**src/rtl/perceptron_pkg.sv**
```systemverilog
// -----------------------------------------------------------------------------
// perceptron_pkg
//  Definitions shared by the perceptron classifier and its online trainer:
//   - N_IN / W_W : default feature count and signed weight width
//   - state_t    : trainer FSM states
//   - sat_add    : signed W_W-bit add with clamp to [-2**(W_W-1), 2**(W_W-1)-1]
//  No ports (package).
// -----------------------------------------------------------------------------
package perceptron_pkg;

  localparam int N_IN = 8;
  localparam int W_W  = 4;

  typedef enum logic [1:0] {
    IDLE     = 2'd0,
    WAIT_CLS = 2'd1,
    UPDATE   = 2'd2,
    DONE     = 2'd3
  } state_t;

  // Add one extra bit of headroom; a disagreement between the two top bits of
  // the widened sum means the true result left the representable range.
  function automatic logic [W_W-1:0] sat_add(input logic [W_W-1:0] a,
                                             input logic [W_W-1:0] d);
    logic [W_W:0] s;
    s = {a[W_W-1], a} + {d[W_W-1], d};
    if (s[W_W] != s[W_W-1])
      sat_add = s[W_W] ? {1'b1, {(W_W-1){1'b0}}} : {1'b0, {(W_W-1){1'b1}}};
    else
      sat_add = s[W_W-1:0];
  endfunction

endpackage

```
**src/rtl/perceptron_trainer_sat_step.sv**
```systemverilog
// -----------------------------------------------------------------------------
// sat_step
//  Combinational saturating step unit. Every lane adds the same signed step
//  i_d to its own signed operand and clamps the result to the W_W-bit range.
//  The trainer uses two lanes so the selected weight and the bias can both be
//  stepped in the final UPDATE cycle.
//  Ports:
//   i_a    in   LANES*W_W  packed signed operands, lane n at [n*W_W +: W_W]
//   i_d    in   W_W        signed step shared by all lanes
//   o_sum  out  LANES*W_W  packed clamped results
// -----------------------------------------------------------------------------
module sat_step #(
  parameter int W_W   = perceptron_pkg::W_W,
  parameter int LANES = 2
) (
  input  logic [LANES*W_W-1:0] i_a,
  input  logic [W_W-1:0]       i_d,
  output logic [LANES*W_W-1:0] o_sum
);

  localparam logic [W_W-1:0] SAT_MAX = {1'b0, {(W_W-1){1'b1}}};
  localparam logic [W_W-1:0] SAT_MIN = {1'b1, {(W_W-1){1'b0}}};

  genvar gi;
  generate
    for (gi = 0; gi < LANES; gi++) begin : g_lane
      logic [W_W:0] w_raw;
      assign w_raw = {i_a[gi*W_W+W_W-1], i_a[gi*W_W +: W_W]} + {i_d[W_W-1], i_d};
      // Overflow when the sign bit and the extra headroom bit disagree.
      assign o_sum[gi*W_W +: W_W] = (w_raw[W_W] != w_raw[W_W-1])
                                    ? (w_raw[W_W] ? SAT_MIN : SAT_MAX)
                                    : w_raw[W_W-1:0];
    end
  endgenerate

endmodule

```
**src/rtl/perceptron_trainer.sv**
```systemverilog
// -----------------------------------------------------------------------------
// perceptron_trainer
//  Online trainer for the perceptron classifier. Accepts one labelled sample
//  per handshake, waits (bounded) for the classifier result, and applies the
//  perceptron learning rule one weight per cycle, followed by the bias in the
//  last weight cycle. Keeps a saturating misclassification counter.
//  Ports:
//   clk        in   1          clock
//   rst_n      in   1          asynchronous active-low reset
//   train_en   in   1          1 = apply updates, 0 = classify only
//   smp_valid  in   1          sample offered
//   smp_ready  out  1          high only while idle
//   smp_x      in   N_IN       binary feature vector
//   smp_label  in   1          target class
//   cls_valid  in   1          classifier result strobe
//   cls_bit    in   1          classifier result
//   weights_o  out  N_IN*W_W   packed signed weights, w[i] at [i*W_W +: W_W]
//   bias_o     out  W_W        signed bias
//   upd_done   out  1          pulse: sample fully processed
//   timeout_o  out  1          pulse: no classifier result in time
//   err_count  out  CNT_W      saturating misclassification count
//   clr_count  in   1          synchronous clear of err_count
//  Timing: with the sample accepted on edge 0 and cls_valid sampled on edge k,
//  upd_done is high in cycle k+2 (no update) or k+N_IN+2 (update); timeout_o is
//  high in cycle TIMEOUT+1 when no result arrived during cycles 1..TIMEOUT.
// -----------------------------------------------------------------------------
module perceptron_trainer
  import perceptron_pkg::*;
#(
  parameter int N_IN    = perceptron_pkg::N_IN,
  parameter int W_W     = perceptron_pkg::W_W,
  parameter int LR      = 1,
  parameter int CNT_W   = 8,
  parameter int TIMEOUT = 15
) (
  input  logic                clk,
  input  logic                rst_n,
  input  logic                train_en,
  input  logic                smp_valid,
  output logic                smp_ready,
  input  logic [N_IN-1:0]     smp_x,
  input  logic                smp_label,
  input  logic                cls_valid,
  input  logic                cls_bit,
  output logic [N_IN*W_W-1:0] weights_o,
  output logic [W_W-1:0]      bias_o,
  output logic                upd_done,
  output logic                timeout_o,
  output logic [CNT_W-1:0]    err_count,
  input  logic                clr_count
);

  localparam int IDX_W = (N_IN > 1) ? $clog2(N_IN) : 1;
  localparam int TMR_W = $clog2(TIMEOUT + 1);

  localparam logic [IDX_W-1:0] IDX_LAST = IDX_W'(N_IN - 1);
  localparam logic [TMR_W-1:0] TMR_LOAD = TMR_W'(TIMEOUT);
  localparam logic [TMR_W-1:0] TMR_ONE  = TMR_W'(1);
  localparam logic [W_W-1:0]   STEP_POS = W_W'(LR);
  localparam logic [W_W-1:0]   STEP_NEG = W_W'(-LR);
  localparam logic [CNT_W-1:0] CNT_MAX  = '1;
  localparam logic [CNT_W-1:0] CNT_ONE  = CNT_W'(1);

  state_t r_state;
  state_t w_state_next;

  logic [N_IN-1:0]  r_x;
  logic             r_label;
  logic [TMR_W-1:0] r_tmr;
  logic [IDX_W-1:0] r_idx;
  logic             r_err_neg;    // 1 when err = -1 (label 0, classified 1)
  logic [W_W-1:0]   r_bias;
  logic [CNT_W-1:0] r_cnt;
  logic             r_upd_done;
  logic             r_timeout;

  logic             w_accept;
  logic             w_cls_hit;
  logic             w_mismatch;
  logic             w_timeout_fire;
  logic             w_idx_last;
  logic             w_in_update;
  logic [W_W-1:0]   w_step;
  logic [W_W-1:0]   w_w_sel;
  logic [W_W-1:0]   w_sum_w;
  logic [W_W-1:0]   w_sum_b;
  logic [W_W-1:0]   w_w_arr [N_IN];

  // ---------------------------------------------------------------------------
  // FSM
  // ---------------------------------------------------------------------------
  always_ff @(posedge clk or negedge rst_n) begin
    if (!rst_n) r_state <= IDLE;
    else        r_state <= w_state_next;
  end

  always_comb begin
    w_state_next   = r_state;
    w_accept       = 1'b0;
    w_cls_hit      = 1'b0;
    w_timeout_fire = 1'b0;
    w_in_update    = 1'b0;
    w_mismatch     = r_label ^ cls_bit;
    w_idx_last     = (r_idx == IDX_LAST);
    case (r_state)
      IDLE: begin
        if (smp_valid) begin
          w_accept     = 1'b1;
          w_state_next = WAIT_CLS;
        end
      end
      WAIT_CLS: begin
        // A result arriving in the last window cycle still wins over the timeout.
        if (cls_valid) begin
          w_cls_hit    = 1'b1;
          w_state_next = (w_mismatch && train_en) ? UPDATE : DONE;
        end else if (r_tmr == TMR_ONE) begin
          w_timeout_fire = 1'b1;
          w_state_next   = IDLE;
        end
      end
      UPDATE: begin
        w_in_update = 1'b1;
        if (w_idx_last) w_state_next = DONE;
      end
      DONE:    w_state_next = IDLE;
      default: w_state_next = IDLE;
    endcase
  end

  assign smp_ready = (r_state == IDLE);

  // ---------------------------------------------------------------------------
  // Sample holding, window timer, update index, status pulses
  // ---------------------------------------------------------------------------
  always_ff @(posedge clk or negedge rst_n) begin
    if (!rst_n) begin
      r_x        <= '0;
      r_label    <= 1'b0;
      r_tmr      <= '0;
      r_idx      <= '0;
      r_err_neg  <= 1'b0;
      r_upd_done <= 1'b0;
      r_timeout  <= 1'b0;
    end else begin
      if (w_accept) begin
        r_x     <= smp_x;
        r_label <= smp_label;
        r_tmr   <= TMR_LOAD;
      end else if (r_state == WAIT_CLS && !cls_valid) begin
        r_tmr <= r_tmr - TMR_ONE;
      end
      if (w_cls_hit) begin
        r_err_neg <= cls_bit;
        r_idx     <= '0;
      end else if (w_in_update) begin
        r_idx <= r_idx + IDX_W'(1);
      end
      r_upd_done <= (r_state == DONE);
      r_timeout  <= w_timeout_fire;
    end
  end

  // ---------------------------------------------------------------------------
  // Misclassification counter: a clear coinciding with a miss leaves 1.
  // ---------------------------------------------------------------------------
  always_ff @(posedge clk or negedge rst_n) begin
    if (!rst_n) begin
      r_cnt <= '0;
    end else if (clr_count) begin
      r_cnt <= (w_cls_hit && w_mismatch) ? CNT_ONE : '0;
    end else if (w_cls_hit && w_mismatch && r_cnt != CNT_MAX) begin
      r_cnt <= r_cnt + CNT_ONE;
    end
  end

  // ---------------------------------------------------------------------------
  // Weight/bias register file and shared saturating step
  // ---------------------------------------------------------------------------
  assign w_step  = r_err_neg ? STEP_NEG : STEP_POS;
  assign w_w_sel = w_w_arr[r_idx];

  sat_step #(
    .W_W   (W_W),
    .LANES (2)
  ) u_sat_step (
    .i_a   ({r_bias, w_w_sel}),
    .i_d   (w_step),
    .o_sum ({w_sum_b, w_sum_w})
  );

  genvar gi;
  generate
    for (gi = 0; gi < N_IN; gi++) begin : g_w
      logic [W_W-1:0] r_w;
      always_ff @(posedge clk or negedge rst_n) begin
        if (!rst_n)
          r_w <= '0;
        else if (w_in_update && r_idx == IDX_W'(gi) && r_x[gi])
          r_w <= w_sum_w;
      end
      assign w_w_arr[gi]              = r_w;
      assign weights_o[gi*W_W +: W_W] = r_w;
    end
  endgenerate

  always_ff @(posedge clk or negedge rst_n) begin
    if (!rst_n)
      r_bias <= '0;
    else if (w_in_update && w_idx_last)
      r_bias <= w_sum_b;
  end

  assign bias_o    = r_bias;
  assign err_count = r_cnt;
  assign upd_done  = r_upd_done;
  assign timeout_o = r_timeout;

endmodule

```
**config.mk**
```make
export PLATFORM = asap7
export DESIGN_NAME = perceptron_trainer
export DESIGN_NICKNAME = d
export VERILOG_FILES = /design/src/rtl/perceptron_pkg.sv /design/src/rtl/perceptron_trainer_sat_step.sv /design/src/rtl/perceptron_trainer.sv
export SDC_FILE = /design/constraint.sdc
export NUM_CORES = 1
export LEC_CHECK = 0
export BUFFER_PORTS_ARGS = -buffer_cell BUFx2_ASAP7_75t_R
export CAP_MARGIN = 10
export CORE_MARGIN = 1.2
export CORE_UTILIZATION = 25
export CORNER = WC
export CTS_CLUSTER_SIZE = 24
export DETAILED_ROUTE_END_ITERATION = 12
export GPL_ROUTABILITY_DRIVEN = 0
export PLACE_DENSITY_LB_ADDON = 0.3
export SLEW_MARGIN = 20
export SYNTH_ARGS = -nofsm -noshare
export SYNTH_HDL_FRONTEND = slang
export SYNTH_SLANG_ARGS = --single-unit
```
**constraint.sdc**
```tcl
# times in ps, capacitances in fF
create_clock -name clk -period 1450 [get_ports clk]
set_input_delay 145 -clock clk [delete_from_list [all_inputs] [get_ports clk]]
set_output_delay 145 -clock clk [all_outputs]
set_load 5 [all_outputs]
```
**asap7_excerpts/config.mk**
```make
# Some lines of asap7/config.mk
# A value set with ?= is a default, which the design's own settings replace.
export DONT_USE_CELLS          = *x1p*_ASAP7* *xp*_ASAP7*
export DONT_USE_CELLS          += SDF* ICG*
export MIN_ROUTING_LAYER       ?= M2
export MIN_CLK_ROUTING_LAYER   ?= M4
export MAX_ROUTING_LAYER       ?= M7
```
**asap7_excerpts/tech.lef**
```lef
# Some lines of asap7/lef/asap7_tech_1x_201209.lef
LAYER M2
  TYPE ROUTING ;
  DIRECTION HORIZONTAL ;
  WIDTH 0.018 ;
  PITCH 0.045 0.036 ;
END M2
LAYER M3
  TYPE ROUTING ;
  DIRECTION VERTICAL ;
  PITCH 0.036 ;
  WIDTH 0.018 ;
END M3
LAYER M4
  TYPE ROUTING ;
  DIRECTION HORIZONTAL ;
  PITCH 0.048 ;
  WIDTH 0.024 ;
END M4
LAYER M5
  TYPE ROUTING ;
  DIRECTION VERTICAL ;
  PITCH 0.048 ;
  WIDTH 0.024 ;
END M5
LAYER M6
  TYPE ROUTING ;
  DIRECTION HORIZONTAL ;
  PITCH 0.064 ;
  WIDTH 0.032 ;
END M6
LAYER M7
  TYPE ROUTING ;
  DIRECTION VERTICAL ;
  PITCH 0.064 ;
  WIDTH 0.032 ;
  TYPE ROUTING ;
  DIRECTION VERTICAL ;
END M7
# Some lines of asap7/lef/asap7sc7p5t_28_R_1x_220121a.lef
SITE asap7sc7p5t
  CLASS CORE ;
  SIZE 0.054 BY 0.270 ;
END asap7sc7p5t
```
**asap7_excerpts/setRC.tcl**
```tcl
# Some lines of asap7/setRC.tcl
# kohm/um and fF/um, for estimates until the routed wires are extracted.
set_layer_rc -layer M2 -resistance 4.62311E-02 -capacitance 1.84542E-01
set_layer_rc -layer M3 -resistance 3.63251E-02 -capacitance 1.53955E-01
set_layer_rc -layer M4 -resistance 2.03083E-02 -capacitance 1.89434E-01
set_layer_rc -layer M5 -resistance 1.93005E-02 -capacitance 1.71593E-01
set_layer_rc -layer M6 -resistance 1.18619E-02 -capacitance 1.76146E-01
set_layer_rc -layer M7 -resistance 1.25311E-02 -capacitance 1.47030E-01
set_wire_rc -signal -resistance 3.23151E-02 -capacitance 1.73323E-01
set_wire_rc -clock -resistance 5.13971E-02 -capacitance 1.44549E-01
```
**asap7_excerpts/cells.lib**
```liberty
/* An excerpt, not the whole library; the values are those that the flow read. Cells: for some kinds
   of gate, the type with the most total area after synthesis of the first run. It also covers part
   of the worst setup path after synthesis of the first run. Some of that path's arcs have their
   delay table, with only the index points near the path's slews and loads. Of an arc's conditions,
   only those that set its delay on the path are kept. Further tables are examples, with their first
   few index points only. All files have the units and conditions of the first. Other cells,
   attributes and tables are omitted. */
/* asap7/lib/NLDM/asap7sc7p5t_AO_RVT_SS_nldm_211120.lib.gz */
library (asap7sc7p5t_AO_RVT_SS_nldm_211120) {
  delay_model : table_lookup;
  capacitive_load_unit (1,ff);
  leakage_power_unit : "1pW";
  time_unit : "1ps";
  voltage_unit : "1V";
  nom_temperature : 100;
  nom_voltage : 0.63;
  operating_conditions (PVT_0P63V_100C) {
    process : 1;
    temperature : 100;
    voltage : 0.63;
  }
  lu_table_template (delay_template_7x7_x1) {
    variable_1 : input_net_transition;
    variable_2 : total_output_net_capacitance;
  }
  cell (AO21x1_ASAP7_75t_R) {
    area : 0.08748;
    leakage_power () {
      value : 1595.57;
    }
    pin (Y) {
      direction : output;
      function : "(A1 * A2) + (B)";
      max_capacitance : 46.08;
    }
    pin (A1) {
      direction : input;
      capacitance : 0.514506;
    }
    pin (A2) {
      direction : input;
      capacitance : 0.528252;
    }
    pin (B) {
      direction : input;
      capacitance : 0.529141;
    }
  }
  cell (AO22x1_ASAP7_75t_R) {
    area : 0.13122;
    pin (Y) {
      direction : output;
      function : "(A1 * A2) + (B1 * B2)";
      max_capacitance : 46.08;
      timing () {
        related_pin : "A1";
        timing_sense : positive_unate;
        timing_type : combinational;
        when : "(A2 * !B1 * B2)";
        cell_fall (delay_template_7x7_x1) {
          index_1 ("40, 80, 160");
          index_2 ("0.72, 1.44, 2.88");
          values ( \
            "46.8171, 51.878, 60.3474", \
            "55.3564, 60.5948, 69.1973", \
            "67.0621, 72.6208, 81.6575" \
          );
        }
      }
    }
    pin (A1) {
      direction : input;
      capacitance : 0.347415;
    }
    pin (A2) {
      direction : input;
      capacitance : 0.380679;
    }
    pin (B1) {
      direction : input;
      capacitance : 0.36981;
    }
    pin (B2) {
      direction : input;
      capacitance : 0.395381;
    }
  }
}
/* asap7/lib/NLDM/asap7sc7p5t_OA_RVT_SS_nldm_211120.lib.gz */
library (asap7sc7p5t_OA_RVT_SS_nldm_211120) {
  lu_table_template (delay_template_7x7_x1) {
    variable_1 : input_net_transition;
    variable_2 : total_output_net_capacitance;
  }
  cell (OA211x2_ASAP7_75t_R) {
    area : 0.11664;
    pin (Y) {
      direction : output;
      function : "(A1 * B * C) + (A2 * B * C)";
      max_capacitance : 92.16;
      timing () {
        related_pin : "C";
        timing_sense : positive_unate;
        timing_type : combinational;
        when : "(A1 * A2 * B)";
        cell_fall (delay_template_7x7_x1) {
          index_1 ("10, 20, 40");
          index_2 ("1.44, 2.88");
          values ( \
            "56.8892, 63.1709", \
            "60.2558, 66.5479", \
            "67.6786, 73.9354" \
          );
        }
      }
    }
    pin (A1) {
      direction : input;
      capacitance : 0.452518;
    }
    pin (A2) {
      direction : input;
      capacitance : 0.481403;
    }
    pin (B) {
      direction : input;
      capacitance : 0.364942;
    }
    pin (C) {
      direction : input;
      capacitance : 0.375156;
    }
  }
}
/* asap7/lib/NLDM/asap7sc7p5t_SEQ_RVT_SS_nldm_220123.lib */
library (asap7sc7p5t_SEQ_RVT_SS_nldm_220123) {
  lu_table_template (delay_template_7x7) {
    variable_1 : input_net_transition;
    variable_2 : total_output_net_capacitance;
  }
  power_lut_template (passive_power_template_7x1) {
    variable_1 : input_transition_time;
  }
  cell (DFFASRHQNx1_ASAP7_75t_R) {
    area : 0.37908;
    leakage_power () {
      value : 4004.39;
    }
    pin (QN) {
      direction : output;
      function : "IQN";
      max_capacitance : 46.08;
      timing () {
        related_pin : "CLK";
        timing_sense : non_unate;
        timing_type : rising_edge;
        cell_rise (delay_template_7x7) {
          index_1 ("5, 10, 20");
          index_2 ("2.88, 5.76, 11.52");
          values ( \
            "97.0244, 119.339, 158.132", \
            "98.8772, 121.191, 159.987", \
            "102.605, 124.919, 163.711" \
          );
        }
      }
    }
    pin (CLK) {
      direction : input;
      capacitance : 0.433982;
      internal_power () {
        when : "(!D * !RESETN * !SETN * !QN)";
        rise_power (passive_power_template_7x1) {
          index_1 ("5, 10");
          values ( \
            "0.212268, 0.210696" \
          );
        }
      }
    }
    pin (D) {
      direction : input;
      capacitance : 0.527811;
    }
    pin (RESETN) {
      direction : input;
      capacitance : 0.704025;
    }
    pin (SETN) {
      direction : input;
      capacitance : 1.02641;
    }
    ff (IQN,IQNN) {
      clear : "!SETN";
      clocked_on : "CLK";
      next_state : "!D";
      preset : "!RESETN";
    }
  }
}
/* asap7/lib/NLDM/asap7sc7p5t_SIMPLE_RVT_SS_nldm_211120.lib.gz */
library (asap7sc7p5t_SIMPLE_RVT_SS_nldm_211120) {
  lu_table_template (delay_template_7x7_x1) {
    variable_1 : input_net_transition;
    variable_2 : total_output_net_capacitance;
  }
  cell (NAND2x1_ASAP7_75t_R) {
    area : 0.08748;
    leakage_power () {
      value : 1019.9;
    }
    pin (Y) {
      direction : output;
      function : "(!A) + (!B)";
      max_capacitance : 46.08;
    }
    pin (A) {
      direction : input;
      capacitance : 0.924899;
    }
    pin (B) {
      direction : input;
      capacitance : 0.924444;
    }
  }
  cell (NOR2x1_ASAP7_75t_R) {
    area : 0.08748;
    leakage_power () {
      value : 1352.53;
    }
    pin (Y) {
      direction : output;
      function : "(!A * !B)";
      max_capacitance : 46.08;
    }
    pin (A) {
      direction : input;
      capacitance : 0.940205;
    }
    pin (B) {
      direction : input;
      capacitance : 0.955654;
    }
  }
  cell (OR4x1_ASAP7_75t_R) {
    area : 0.10206;
    pin (Y) {
      direction : output;
      function : "(A) + (B) + (C) + (D)";
      max_capacitance : 46.08;
      timing () {
        related_pin : "C";
        timing_sense : positive_unate;
        timing_type : combinational;
        cell_fall (delay_template_7x7_x1) {
          index_1 ("20, 40, 80, 160");
          index_2 ("0.72, 1.44");
          values ( \
            "58.7006, 65.0076", \
            "62.1578, 68.4598", \
            "68.5641, 74.97", \
            "77.4539, 84.1589" \
          );
        }
      }
    }
    pin (A) {
      direction : input;
      capacitance : 0.553988;
    }
    pin (B) {
      direction : input;
      capacitance : 0.50988;
    }
    pin (C) {
      direction : input;
      capacitance : 0.505853;
    }
    pin (D) {
      direction : input;
      capacitance : 0.524946;
    }
  }
}
```
After elaboration in Yosys (flattened, before gate mapping):

Cells that the tools add are included.

* add/subtract/negate cells: 5
* order comparisons: 1
* eq/ne operators: 17
* muxes and demuxes: 29
* bitwise operators: 2
* reductions and logical operators: 27

Operator list (number)
* 2-to-1 mux 4 bit: 9
* logical AND 1 bit: 20
* 2-to-1 mux 8 bit: 2
* binary-select mux 4 bit (select 3 bit): 1
* equality test 3 bit (second input constant): 4
* adder 4 x 4 -> 5 bit: 2
* 2-to-1 mux 1 bit: 10
* adder 8 x 1 -> 8 bit (second input constant): 1
* 2-to-1 mux 2 bit: 4
* != test 8 bit (second input constant): 1
* case mux 2 bit (4 select lines): 1
* equality test 3 x 2 -> 1 bit (second input constant): 2
* 2-to-1 mux 3 bit: 2
* nonzero test 2 bit: 3
* equality test 2 bit (second input constant): 2
* equality test 4 x 1 -> 1 bit (second input constant): 1
* greater-or-equal comparator 4 bit (second input constant): 1
* != test 2 bit (second input constant): 2
* NOT 3 -> 4 bit: 1
* subtractor 4 x 1 -> 4 bit (second input constant): 1
* adder 3 x 1 -> 3 bit (second input constant): 1
* equality test 3 x 1 -> 1 bit (second input constant): 1
* logical NOT 3 bit: 1
* != test 3 bit (second input constant): 1
* other kinds (6): 7

* bits in registers: 65
* output and inout port bits: 47
* word-level logic and storage cells: 99

Logic depth before layout (Yosys ltp):

Gate-level depths: netlist of the first run.

* depth after elaboration: 7
* depth in mapped cells: 15
* gate-level depth less buffers: 11

Modules after synthesis:

A second synthesis of the first run with hierarchy kept.

* cell total of the unflattened synthesis: 400
* area total of the unflattened synthesis: 55.214 um^2

Modules (own cells, without submodules)
* perceptron_trainer: instances 1, cells an instance 369, area each 51.322 um^2
* sat_step: instances 1, cells an instance 31, area each 3.893 um^2

Least setup slack after synthesis of the first run:

No wires, ideal clock.

* kind: reg-to-reg
* from: register r_idx[0]
* to: register g_w[1].r_w[2]
* setup time: 10.6 ps
* arrival time: 778.1 ps
* required time: 1439.4 ps
* setup slack: 661.3 ps
* cell stages (with the launch flop): 14
* buffers on the path: 2
* period minus slack after synthesis: 788.7 ps
* cell sequence: DFFASRHQNx1 > INVx2 > BUFx4f > OA211x2 > OR4x1 > AO22x1 > AO22x1 > NAND2x1 > FAx1 > AND2x2 > OR3x1 > OR4x1 > OA211x2 > BUFx6f

* word-level cells in the longest chain between the ends: 7
* elaborated cells between the ends (all ways): 11
* classes of those cells: 1 x add/sub; 2 x eq/ne; 5 x mux; 1 x bitwise; 2 x reduce/logical

Ends and longest elaborated chain
* start: declaration: line perceptron_trainer.sv:70 `logic [IDX_W-1:0] r_idx;`
* start signal: assignment: line perceptron_trainer.sv:157 `r_idx <= r_idx + IDX_W'(1);`
* NOT 3 -> 4 bit (implied by the code): line perceptron_trainer.sv:181 `assign w_w_sel = w_w_arr[r_idx];`
* binary-select mux 4 bit (select 3 bit): line perceptron_trainer.sv:181
* 2-to-1 mux 4 bit (implied by the code) (2 in series): line perceptron_trainer.sv:181
* adder 4 x 4 -> 5 bit: line perceptron_trainer_sat_step.sv:28 `assign w_raw = {i_a[gi*W_W+W_W-1], i_a[gi*W_W +: W_W]} + {i_d[W_W-1], i_d};`
* 2-to-1 mux 4 bit / != test 1 bit (equally long branches): line perceptron_trainer_sat_step.sv:31, perceptron_trainer_sat_step.sv:30
* 2-to-1 mux 4 bit: line perceptron_trainer_sat_step.sv:31 `? (w_raw[W_W] ? SAT_MIN : SAT_MAX)`
* end signal: assignment: line perceptron_trainer.sv:200 `r_w <= w_sum_w;`
* end: declaration: line perceptron_trainer.sv:195 `logic [W_W-1:0] r_w;`

Several ways; a longest one is shown, not always the timed one. The select of a mux whose other input is x is not followed.
A chain may end at the register's enable or synchronous reset.

Worst setup path in the final report of the first run:

* from: register r_idx[0]
* to: register g_w[6].r_w[2]

* word-level cells in the longest chain between the ends: 7
* elaborated cells between the ends (all ways): 11
* classes of those cells: 1 x add/sub; 2 x eq/ne; 5 x mux; 1 x bitwise; 2 x reduce/logical

Ends and longest elaborated chain (line)
* NOT 3 -> 4 bit (implied by the code): perceptron_trainer.sv:181
* binary-select mux 4 bit (select 3 bit): perceptron_trainer.sv:181
* 2-to-1 mux 4 bit (implied by the code) (2 in series): perceptron_trainer.sv:181
* adder 4 x 4 -> 5 bit: perceptron_trainer_sat_step.sv:28
* 2-to-1 mux 4 bit / != test 1 bit (equally long branches): perceptron_trainer_sat_step.sv:31, perceptron_trainer_sat_step.sv:30
* 2-to-1 mux 4 bit: perceptron_trainer_sat_step.sv:31
* end signal: assignment: perceptron_trainer.sv:200
* end: declaration: perceptron_trainer.sv:195

Several ways; a longest one is shown, not always the timed one. The select of a mux whose other input is x is not followed.

Cells and area after synthesis of the first run, for the excerpt's cell types:

Cells by type
* DFFASRHQNx1: number 65, total area 24.640 um^2
* NAND2x1: number 46, total area 4.024 um^2
* AO21x1: number 31, total area 2.712 um^2
* NOR2x1: number 31, total area 2.712 um^2
* OA211x2: number 21, total area 2.449 um^2
* OR4x1: number 18, total area 1.837 um^2
* AO22x1: number 3, total area 0.394 um^2
* other types (27): number 216, total area 19.770 um^2
* total: number 431, total area 58.539 um^2

Worst setup path after synthesis of the first run, arc by arc:

No wires, ideal clock.

* kind: reg-to-reg
* launch clock arrival: 0.0 ps

Arc by arc
* DFFASRHQNx1: arc CLK->QN, edge in and out rise->rise, input transition 0.0 ps, fanout 6, load 4.53 fF, cell delay 108.0 ps
* INVx2: arc A->Y, edge in and out rise->fall, input transition 84.4 ps, fanout 4, load 2.05 fF, cell delay 27.0 ps
* BUFx4f: arc A->Y, edge in and out fall->fall, input transition 29.1 ps, fanout 10, load 5.12 fF, cell delay 38.2 ps
* OA211x2: arc C->Y, edge in and out fall->fall, input transition 20.3 ps, fanout 1, load 0.52 fF, cell delay 56.4 ps
* OR4x1: arc D->Y, edge in and out fall->fall, input transition 19.8 ps, fanout 4, load 2.50 fF, cell delay 73.4 ps
* AO22x1: arc A1->Y, edge in and out fall->fall, input transition 40.4 ps, fanout 2, load 1.21 fF, cell delay 50.3 ps
* AO22x1: arc A2->Y, edge in and out fall->fall, input transition 22.6 ps, fanout 1, load 0.92 fF, cell delay 43.0 ps
* NAND2x1: arc B->Y, edge in and out fall->rise, input transition 20.2 ps, fanout 1, load 1.39 fF, cell delay 22.1 ps
* FAx1: arc CI->SN, edge in and out rise->fall, input transition 31.0 ps, fanout 2, load 1.41 fF, cell delay 84.7 ps
* AND2x2: arc B->Y, edge in and out fall->fall, input transition 63.3 ps, fanout 10, load 5.27 fF, cell delay 59.0 ps
* OR3x1: arc C->Y, edge in and out fall->fall, input transition 34.6 ps, fanout 8, load 4.05 fF, cell delay 69.8 ps
* OR4x1: arc C->Y, edge in and out fall->fall, input transition 51.2 ps, fanout 1, load 0.37 fF, cell delay 60.9 ps
* OA211x2: arc C->Y, edge in and out fall->fall, input transition 19.0 ps, fanout 1, load 1.12 fF, cell delay 58.5 ps
* BUFx6f: arc A->Y, edge in and out fall->fall, input transition 22.9 ps, fanout 1, load 0.52 fF, cell delay 27.0 ps

* arrival time: 778.1 ps
* required time: 1439.4 ps
* setup slack: 661.3 ps

==> flow_summary.toml, run 1 <==
[setup_path]
critPathKind = "reg -> reg"
start_kind = "flip-flop"
arrival_ps = 995
required_ps = 1535
crit_family = "simple AND/OR/NAND/NOR gates"
path_cells = "INVx2, OA211x2, OR4x1, AO22x1, AO22x1, NAND2x1, FAx1, AND2x2, OR3x1, OR4x1, OA211x2"
max_stage_delay_ps = 173
end_kind = "flip-flop"
path_max_fanout = 15
crit_slowest_cell = "DFFASRHQNx1"
cp.buffers_inverters = 1

[sta]
rsz0062_at_grt = "false"
holdWs_ps = 71.46
hold_violations = 0
post-route-period-util = 0.6272
worst_pin_slew_ps = 199.1
tns_ps = 0
setup_viol = 0
max_slew_margin = 0.3778
finalClockSkew_ps = 6.367
max_freq_mhz = 1100
setup_ws_ps = 540.5
maxSlewViolCount = 0
fin_crit_ps = 909.5

[placed_design]
numPlacedInstances = 640
dp_slack_ps = 550.9
numPortBuffers = 62
dp_hpwl_um = 1007

[route]
dr_wl_m3_um = 640
via_per_inst = 6.463
wl_m4_um = 105
routedWlPerCell_um = 2.047
route.detailed.drc = 0
routed_wirelength_um = 1343
drt-pass1-iter-count = 4
drt_iter0_drc = 169
ant_nets = 0
wl_m2_um = 555
num_vias = 4240

[finish]
drive_gt1_frac = 0.3051
nets = 559
syn_to_final_growth_pct = 15.84
final_util = 0.2945
finalNonFillerCells = 656
layout_common_cells = "DFFASRHQNx1, TIEHIx1, BUFx2, INVx1, NAND2x1"
diodes = 0

[clocking]
clkTransAtPathRegs_ps = 34
cts_setup_buffers = 0
ctsHoldBuffers = 0
htreeDepth = 3
post_cts_resized = 0
clockBufferDepth = 2
tritoncts = "built"
clock_latency_ps = 93
clock-sinks = 65
clockRootBuffer = "BUFx4"
numCtsBuffers = 9

[global_route]
overflow = 0
grt_pass1_wl_um = 2072
grt_pass1_vias = 3842
grt_max_degree = 42
grt_usage = 0.05195

[synthesis]
synth_comb_area_leader = "simple AND/OR/NAND/NOR gates"
synthSimpleGateAreaFrac = 0.2508
yosysUniqueCellTypes = 34
syn-cell-area_um2 = 58.54
yosysSeqAreaShare = 0.4209
yosysWarnings = 1
synth_compound_area_frac = 0.1833
synthAdderAreaFrac = 0.01395
syn_inst = 431
ys_ff_latch = 65
yosys.area_share.xor_xnor = 0.01918
avgSynthCellArea_um2 = 0.1358

[power_and_ir_drop]
vdd_drop_max_uv = 972.3
power_leakage_uw = 0.6980
p_per_area_nw_per_um2 = 3217

[die]
design.core.area_um2 = 230.2
die_area_um2 = 313.4
row_count = 56
dieWidth_um = 17.70
die_h_um = 17.70
boundaryPins = 63
start_util = 0.2542

[run_status]
status = "finished clean"

[run]
maxCapViolCount = 0

[min_path]
hold_class = "in -> reg"
## flip-flops by register name, summed over array words and instances, names as in the netlist
name       flops
bias_o         4
g_w.r_w       32
r_state        2
r_tmr          4
r_idx          3
upd_done       1
timeout_o      1
r_label        1
r_x            8
err_count      8
r_err_neg      1
## through the flow
step | instance area, um^2 | total power (uW)
6_report | 67.81 | 218.2
3_3_place_gp | 65.62 | 184.8
2_1_floorplan | 61.34 | 173.6
3_5_place_dp | 65.92 | 186.6
4_1_cts | 67.81 | 219.4
5_1_grt | 67.81 | 227.4
## worst register-to-register path, stage by stage (launching register included)
cell and delay, ps:
DFFASRHQNx1 173, INVx2 78, OA211x2 84, OR4x1 77
AO22x1 54, AO22x1 45, NAND2x1 23, FAx1 92
AND2x2 70, OR3x1 81, OR4x1 68, OA211x2 58
## cell families after synthesis
family | count (synthesis)
xor+xnor | 7
buf+inv | 97
fa+ha+maj | 4
compound gates | 96
flops | 65
other cells | 1
simple gates | 161
## layout make-up
| class | count | area, um^2 |
|---|---|---|
| Timing Repair Buffer | 66 | 4.972 |
| Inverter | 64 | 2.843 |
| Clock inverter | 3 | 0.2479 |
| Tie cell | 65 | 2.843 |
| Multi-Input combinational cell | 268 | 27.35 |
| Fill cell | 1132 | 162.4 |
| Sequential cell | 65 | 24.64 |
| Tap cell | 112 | 3.266 |
| Clock buffer | 13 | 1.648 |
## power by group
group | leakage (uW) | internal [uW] | total (uW) | switching (uW)
registers | 0.135 | 48.4 | 62.6 | 14.0
clock network | 0.0329 | 17.1 | 32.7 | 15.5
logic | 0.530 | 49.5 | 123 | 72.9
## Yosys cell counts
master,instances,area (um^2)
OAI21x1,4,0.4666
OR4x1,18,1.837
BUFx6f,11,1.604
AND3x1,11,0.9623
BUFx12f,2,0.5249
AO22x2,1,0.1458
OA31x2,2,0.4374
BUFx2,17,1.239
NAND2x1,46,4.024
OR2x2,14,1.225
NAND2x2,1,0.1458
AND2x2,12,1.050
FAx1,4,0.8165
INVx1,61,2.668
NOR2x1,31,2.712
OA21x2,19,1.939
AO221x1,9,1.312
OA211x2,21,2.449
AND2x4,1,0.1458
AOI221x1,1,0.2041
AND4x1,1,0.1021
INVx2,3,0.1750
OR5x1,2,0.2333
BUFx4f,1,0.1166
DFFASRHQNx1,65,24.64
OR3x1,22,1.925
AOI21x1,2,0.2333
BUFx3,2,0.1750
AO21x1,31,2.712
NAND3x1,2,0.3208
XNOR2x2,7,1.123
OA22x2,3,0.4374
AO22x1,3,0.3937
TIEHIx1,1,0.04374
## per-layer routing
metal / GRT usage / vias to the layer above / share of wire
M6: 0 / 0 / 0
M5: 0.01664 / 0 / 0.031
M7: 0 / - / 0
M2: 0.1200 / 2367 / 0.41
M3: 0.1010 / 252 / 0.48
M4: 0.01656 / 55 / 0.078
M1: - / 1566 / -
## path summary, 6_finish.rpt
path / from / cells past startpoint / slack (ps) / to
max in group asynchronous: rst_n / 2 / 1195 / r_x[3]$_DFFE_PN0P_
setup / recovery: r_idx[0]$_DFFE_PN0P_ / 11 / 541 / g_w[6].r_w[2]$_DFFE_PN0P_
hold reg to reg: err_count[7]$_DFFE_PN0P_ / 1 / 102 / err_count[6]$_DFFE_PN0P_
min in group asynchronous: rst_n / 1 / 80 / g_w[4].r_w[1]$_DFFE_PN0P_
hold / removal: clr_count / 2 / 71 / err_count[6]$_DFFE_PN0P_
setup reg to reg: r_idx[0]$_DFFE_PN0P_ / 11 / 541 / g_w[6].r_w[2]$_DFFE_PN0P_
No activity file was read; power rests on OpenSTA's default activity.
==> run 2: changes to the inputs <==
- ABC_AREA: default -> 1
- clock period: 1450 -> 794 ps (I/O delays scaled with it)
==> flow_summary.toml, run 2 <==
[run_status]
status = "finished clean"

[die]
start_util = 0.2577
dieWidth_um = 17.09
design.core.area_um2 = 209.4
row_count = 53
die_area_um2 = 292.1
boundaryPins = 63
die_h_um = 17.09

[clocking]
numCtsBuffers = 9
cts_setup_buffers = 0
clock_latency_ps = 90
post_cts_resized = 0
ctsHoldBuffers = 0
clkTransAtPathRegs_ps = 29
clock-sinks = 65
tritoncts = "built"
htreeDepth = 3
clockRootBuffer = "BUFx4"
clockBufferDepth = 2

[sta]
hold_violations = 0
max_slew_margin = 0.3989
maxSlewViolCount = 0
finalClockSkew_ps = 5.894
max_freq_mhz = 1505
tns_ps = 0
rsz0062_at_grt = "false"
worst_pin_slew_ps = 192.3
fin_crit_ps = 664.3
setup_viol = 0
post-route-period-util = 0.8366

[finish]
multi_input_area_um2 = 24.04
final_common_cell = "INVx1"
design_area_um2 = 64.74
diodes = 0
largest_reg_flops = 32
register_area_um2 = 24.64
nFillCells = 1039
layout_common_cells = "INVx1, BUFx2, DFFASRHQNx1, TIEHIx1, NOR2x1"
largest-register = "g_w.r_w"
drive_gt1_frac = 0.2268
syn_to_final_growth_pct = 19.97
nets = 547

[setup_path]
critPathKind = "reg -> reg"
cpMostUsedCell = "OAI21x1"
path_cells = "NOR2x1, INVx2, OAI21x1, OAI21x1, NAND2x1, OAI21x1, AND2x2, FAx1, AND2x2, AOI21x1, AOI21x1"
arrival_ps = 720
start_kind = "flip-flop"
end_kind = "flip-flop"
path_max_fanout = 9
required_ps = 850
max_stage_delay_ps = 166
crit_slowest_cell = "DFFASRHQNx1"

[route]
drt_iter0_drc = 47
ant_nets = 0
routed_wirelength_um = 1202
routedWlPerCell_um = 1.893
drt-pass1-iter-count = 4
route.detailed.drc = 0
via_per_inst = 5.954
num_vias = 3781

[synthesis]
synthFlopType = "DFFASRHQNx1"
ys_ff_latch = 65
yosysSeqAreaShare = 0.4566
yosysTopAreaCellShare = 0.4566
yosysWarnings = 1
syn-cell-area_um2 = 53.96
synth_common_cells = "INVx1, DFFASRHQNx1, NOR2x1"
synth_most_common_cell = "INVx1"
avgSynthCellArea_um2 = 0.1346
yosysUniqueCellTypes = 29
async_reset_ff_frac = 1.000
yosys.area.top_type = "DFFASRHQNx1"
syn_inst = 401
synthTopCellsByArea = "DFFASRHQNx1, NOR2x1, AOI21x1"

[placed_design]
dp_hpwl_um = 968.3
placed_cell_area_um2 = 63.22
numPortBuffers = 62

[global_route]
grt_usage = 0.05183
overflow = 0
grt_pass1_wl_um = 1879
grt_pass1_vias = 3564
grt_max_degree = 39

[min_path]
hold_class = "in -> reg"

[run]
maxCapViolCount = 0

[power_and_ir_drop]
p_per_area_nw_per_um2 = 5913
power_leakage_uw = 0.6259
vdd_drop_max_uv = 2194
-- run 2: power by group --
group / switching, uW / internal (uW) / total, uW
clock: 24.1 / 26.7 / 50.9
sequential: 24.8 / 91.7 / 117
combinational: 138 / 76.7 / 215
-- run 2: worst paths after layout --
check,to,depth (start not counted),startpoint,slack [ps]
worst max-delay path,g_w[6].r_w[1]$_DFFE_PN0P_,11,r_idx[1]$_DFFE_PN0P_,130
worst min-delay path,err_count[6]$_DFFE_PN0P_,2,clr_count,14
worst max register to register,g_w[6].r_w[1]$_DFFE_PN0P_,11,r_idx[1]$_DFFE_PN0P_,130
worst min register to register,err_count[2]$_DFFE_PN0P_,1,err_count[2]$_DFFE_PN0P_,84
max in group asynchronous,g_w[2].r_w[0]$_DFFE_PN0P_,2,rst_n,593
min in group asynchronous,err_count[7]$_DFFE_PN0P_,1,rst_n,17
-- run 2: stage by stage --
step	hold WS [ps]	setup slack, ps	instances	utilization	total power, uW
after global placement	85.28	132.7	622	0.3019	334.2
final	14.42	129.7	635	0.3091	382.8
after CTS	10.38	124.2	635	0.3091	386.7
after detailed placement	84.40	126.8	622	0.3019	335.5
after global routing	9.737	92.89	635	0.3091	401.1
after floorplan	51.15	199.3	465	-	300.4
-- run 2: cells by family after synthesis --
logic type,count (synthesis),synth area share
adder cells (fa/ha/maj),4,0.01513
AND/OR/NAND/NOR,129,0.2164
other,1,0.0008106
flip-flops,65,0.4566
buffers and inverters,98,0.09700
XOR/XNOR,4,0.01189
AO/OA/AOI/OAI,100,0.2021
-- run 2: layout make-up --
class                           instances  share of cell area
Timing Repair Buffer                   66             0.07455
Multi-Input combinational cell        237              0.3714
Tie cell                               65             0.04392
Sequential cell                        65              0.3806
Clock buffer                           13             0.02342
Inverter                               83             0.05833
Tap cell                              106             0.04775
-- run 2: metal layers --
| metal | vias up | global-route usage | wire, um |
|---|---|---|---|
| M1 | 1429 | - | - |
| M2 | 2113 | 0.1225 | 508 |
| M3 | 187 | 0.09520 | 551 |
| M4 | 52 | 0.01373 | 80 |
| M5 | 0 | 0.02356 | 62 |
| M6 | 0 | 0 | 0 |
| M7 | - | 0 | 0 |
-- run 2: worst max-delay path: cells and delay by family, from the launching register on --
family | cells | cell delay, ps
AND/OR/NAND/NOR | 4 | 204
buffers and inverters | 1 | 34
adder cells (fa/ha/maj) | 1 | 58
flip-flops | 1 | 166
AO/OA/AOI/OAI | 5 | 166
==> run 3: changes to the inputs <==
- clock period: 794 -> 580 ps (I/O delays scaled with it)
==> flow_summary.toml, run 3 (synthesis results as in run 2) <==
[power_and_ir_drop]
vdd_drop_max_uv = 3707
power_leakage_uw = 0.7085
power_uw = 623.0
p_per_area_nw_per_um2 = 9001

[global_route]
overflow = 0
grt_pass1_vias = 3901
grt_usage = 0.05384
grt_pass1_wl_um = 1972
grt_max_degree = 44

[die]
row_count = 53
boundaryPins = 63
dieWidth_um = 17.09
die_area_um2 = 292.1
die_h_um = 17.09
start_util = 0.2577
design.core.area_um2 = 209.4

[clocking]
clockBufferDepth = 2
clock-sinks = 65
clockRootBuffer = "BUFx4"
tritoncts = "built"
clkTransAtPathRegs_ps = 32
htreeDepth = 3
clock_latency_ps = 92
numCtsBuffers = 9

[setup_path]
cp.buffers_inverters = 3
r2r-end = "g_w[5].r_w[1]$_DFFE_PN0P_"
crit_slowest_cell = "DFFASRHQNx1"
end_kind = "flip-flop"
required_ps = 640
critPathKind = "reg -> reg"
path_max_fanout = 6
start_kind = "flip-flop"
regToRegSetupSlack_ps = 11
max_stage_delay_ps = 104
crit_family = "simple AND/OR/NAND/NOR gates"
reg2reg_from = "r_idx[0]$_DFFE_PN0P_"
arrival_ps = 629
cpMostUsedCell = "AOI21x1"
r2r_cells = 14
path_cells = "BUFx6f, INVx6, NOR2x1, OAI21x1, AOI21x1, NOR2x2, NOR2x1, NAND2x1, AND2x2, FAx1, AND2x4, AOI21x1, BUFx6f, AOI21x1"

[run_status]
status = "finished clean"

[route]
dr_wl_m3_um = 594
routedWlPerCell_um = 1.811
ant_nets = 0
wl_m2_um = 499
num_vias = 3946
drt_iter0_drc = 74
drt-pass1-iter-count = 4
top_layer = "M5"
wl_m4_um = 81
route.detailed.drc = 0
via_per_inst = 5.829
routed_wirelength_um = 1226

[finish]
final_common_cell = "BUFx2"
drive_gt1_frac = 0.2907
design_area_um2 = 69.21
nets = 586
syn_to_final_growth_pct = 28.26
finalNonFillerCells = 677
largest_reg_flops = 32
layout_common_cells = "BUFx2, INVx1, DFFASRHQNx1, TIEHIx1, NOR2x1"
diodes = 0
largest-register = "g_w.r_w"

[sta]
rsz0062_at_grt = "true"
setup_viol = 0
max_slew_margin = 0.3510
fin_crit_ps = 569.3
maxSlewViolCount = 0
hold_violations = 0
post-route-period-util = 0.9816
max_freq_mhz = 1757
tns_ps = 0
finalClockSkew_ps = 6.657
worst_pin_slew_ps = 207.7

[placed_design]
numPlacedInstances = 636
numPortBuffers = 62
dp_hpwl_um = 950.1
placed_cell_area_um2 = 64.41

[min_path]
hold_class = "in -> reg"
whs_path_depth = 3
min_to = "err_count[6]$_DFFE_PN0P_"
hold_start = "clr_count"

[run]
maxCapViolCount = 0
[run 3: worst max path at each step]
stage | start | end | depth (start not counted)
after global routing | r_idx[0]$_DFFE_PN0P_ | g_w[7].r_w[1]$_DFFE_PN0P_ | 14
final | r_idx[0]$_DFFE_PN0P_ | g_w[5].r_w[1]$_DFFE_PN0P_ | 14
after detailed placement | r_idx[0]$_DFFE_PN0P_ | g_w[3].r_w[2]$_DFFE_PN0P_ | 12
after CTS | r_idx[0]$_DFFE_PN0P_ | g_w[5].r_w[1]$_DFFE_PN0P_ | 14
after floorplan | r_idx[0]$_DFFE_PN0P_ | g_w[0].r_w[1]$_DFFE_PN0P_ | 11
after global placement | r_idx[0]$_DFFE_PN0P_ | g_w[4].r_w[1]$_DFFE_PN0P_ | 12
[run 3: where the power goes]
part           switching (uW)  internal, uW
Combinational             215           164
Clock                    36.0          54.4
Sequential               27.0           125
[run 3: final cells by class]
class                   count  area [um^2]
multi-input cells         237        24.29
flip-flops and latches     65        24.64
clock buffers              16        2.172
fillers                  1044        140.2
tie cells                  65        2.843
well taps                 106        3.091
repair buffers            104        8.281
repair inverters            1      0.08748
inverters                  83        3.805
[run 3: what timing repair did]
action,4_1_cts,5_1_grt
resized for setup,1,11
setup buffers,10,2
hold buffers,12,0
pin swaps,5,10
endpoints found under the hold margin,21,0
cloned,1,0
setup endpoints to repair,24,24
[run 3: through the flow]
step / hold slack (ps) / util / setup WS [ps]
2_1_floorplan: 29.75 / - / 1.513
3_3_place_gp: 85.56 / 0.3076 / -27.98
3_5_place_dp: 84.97 / 0.3076 / -40.04
4_1_cts: 7.891 / 0.3280 / 0.6566
5_1_grt: 9.900 / 0.3305 / -15.51
6_report: 12.97 / 0.3305 / 10.69
[run 3: worst reg2reg max path: stages (launching register included)]
cell and delay, ps:
DFFASRHQNx1 104, BUFx6f 45, INVx6 21, NOR2x1 21, OAI21x1 23, AOI21x1 25, NOR2x2 26, NOR2x1 22
NAND2x1 24, AND2x2 35, FAx1 68, AND2x4 46, AOI21x1 22, BUFx6f 39, AOI21x1 18
[run 3: metal layers]
metal | track usage | up-vias
M7 | 0 | -
M6 | 0 | 0
M5 | 0.02159 | 0
M2 | 0.1182 | 2211
M1 | - | 1511
M3 | 0.1076 | 171
M4 | 0.01550 | 53
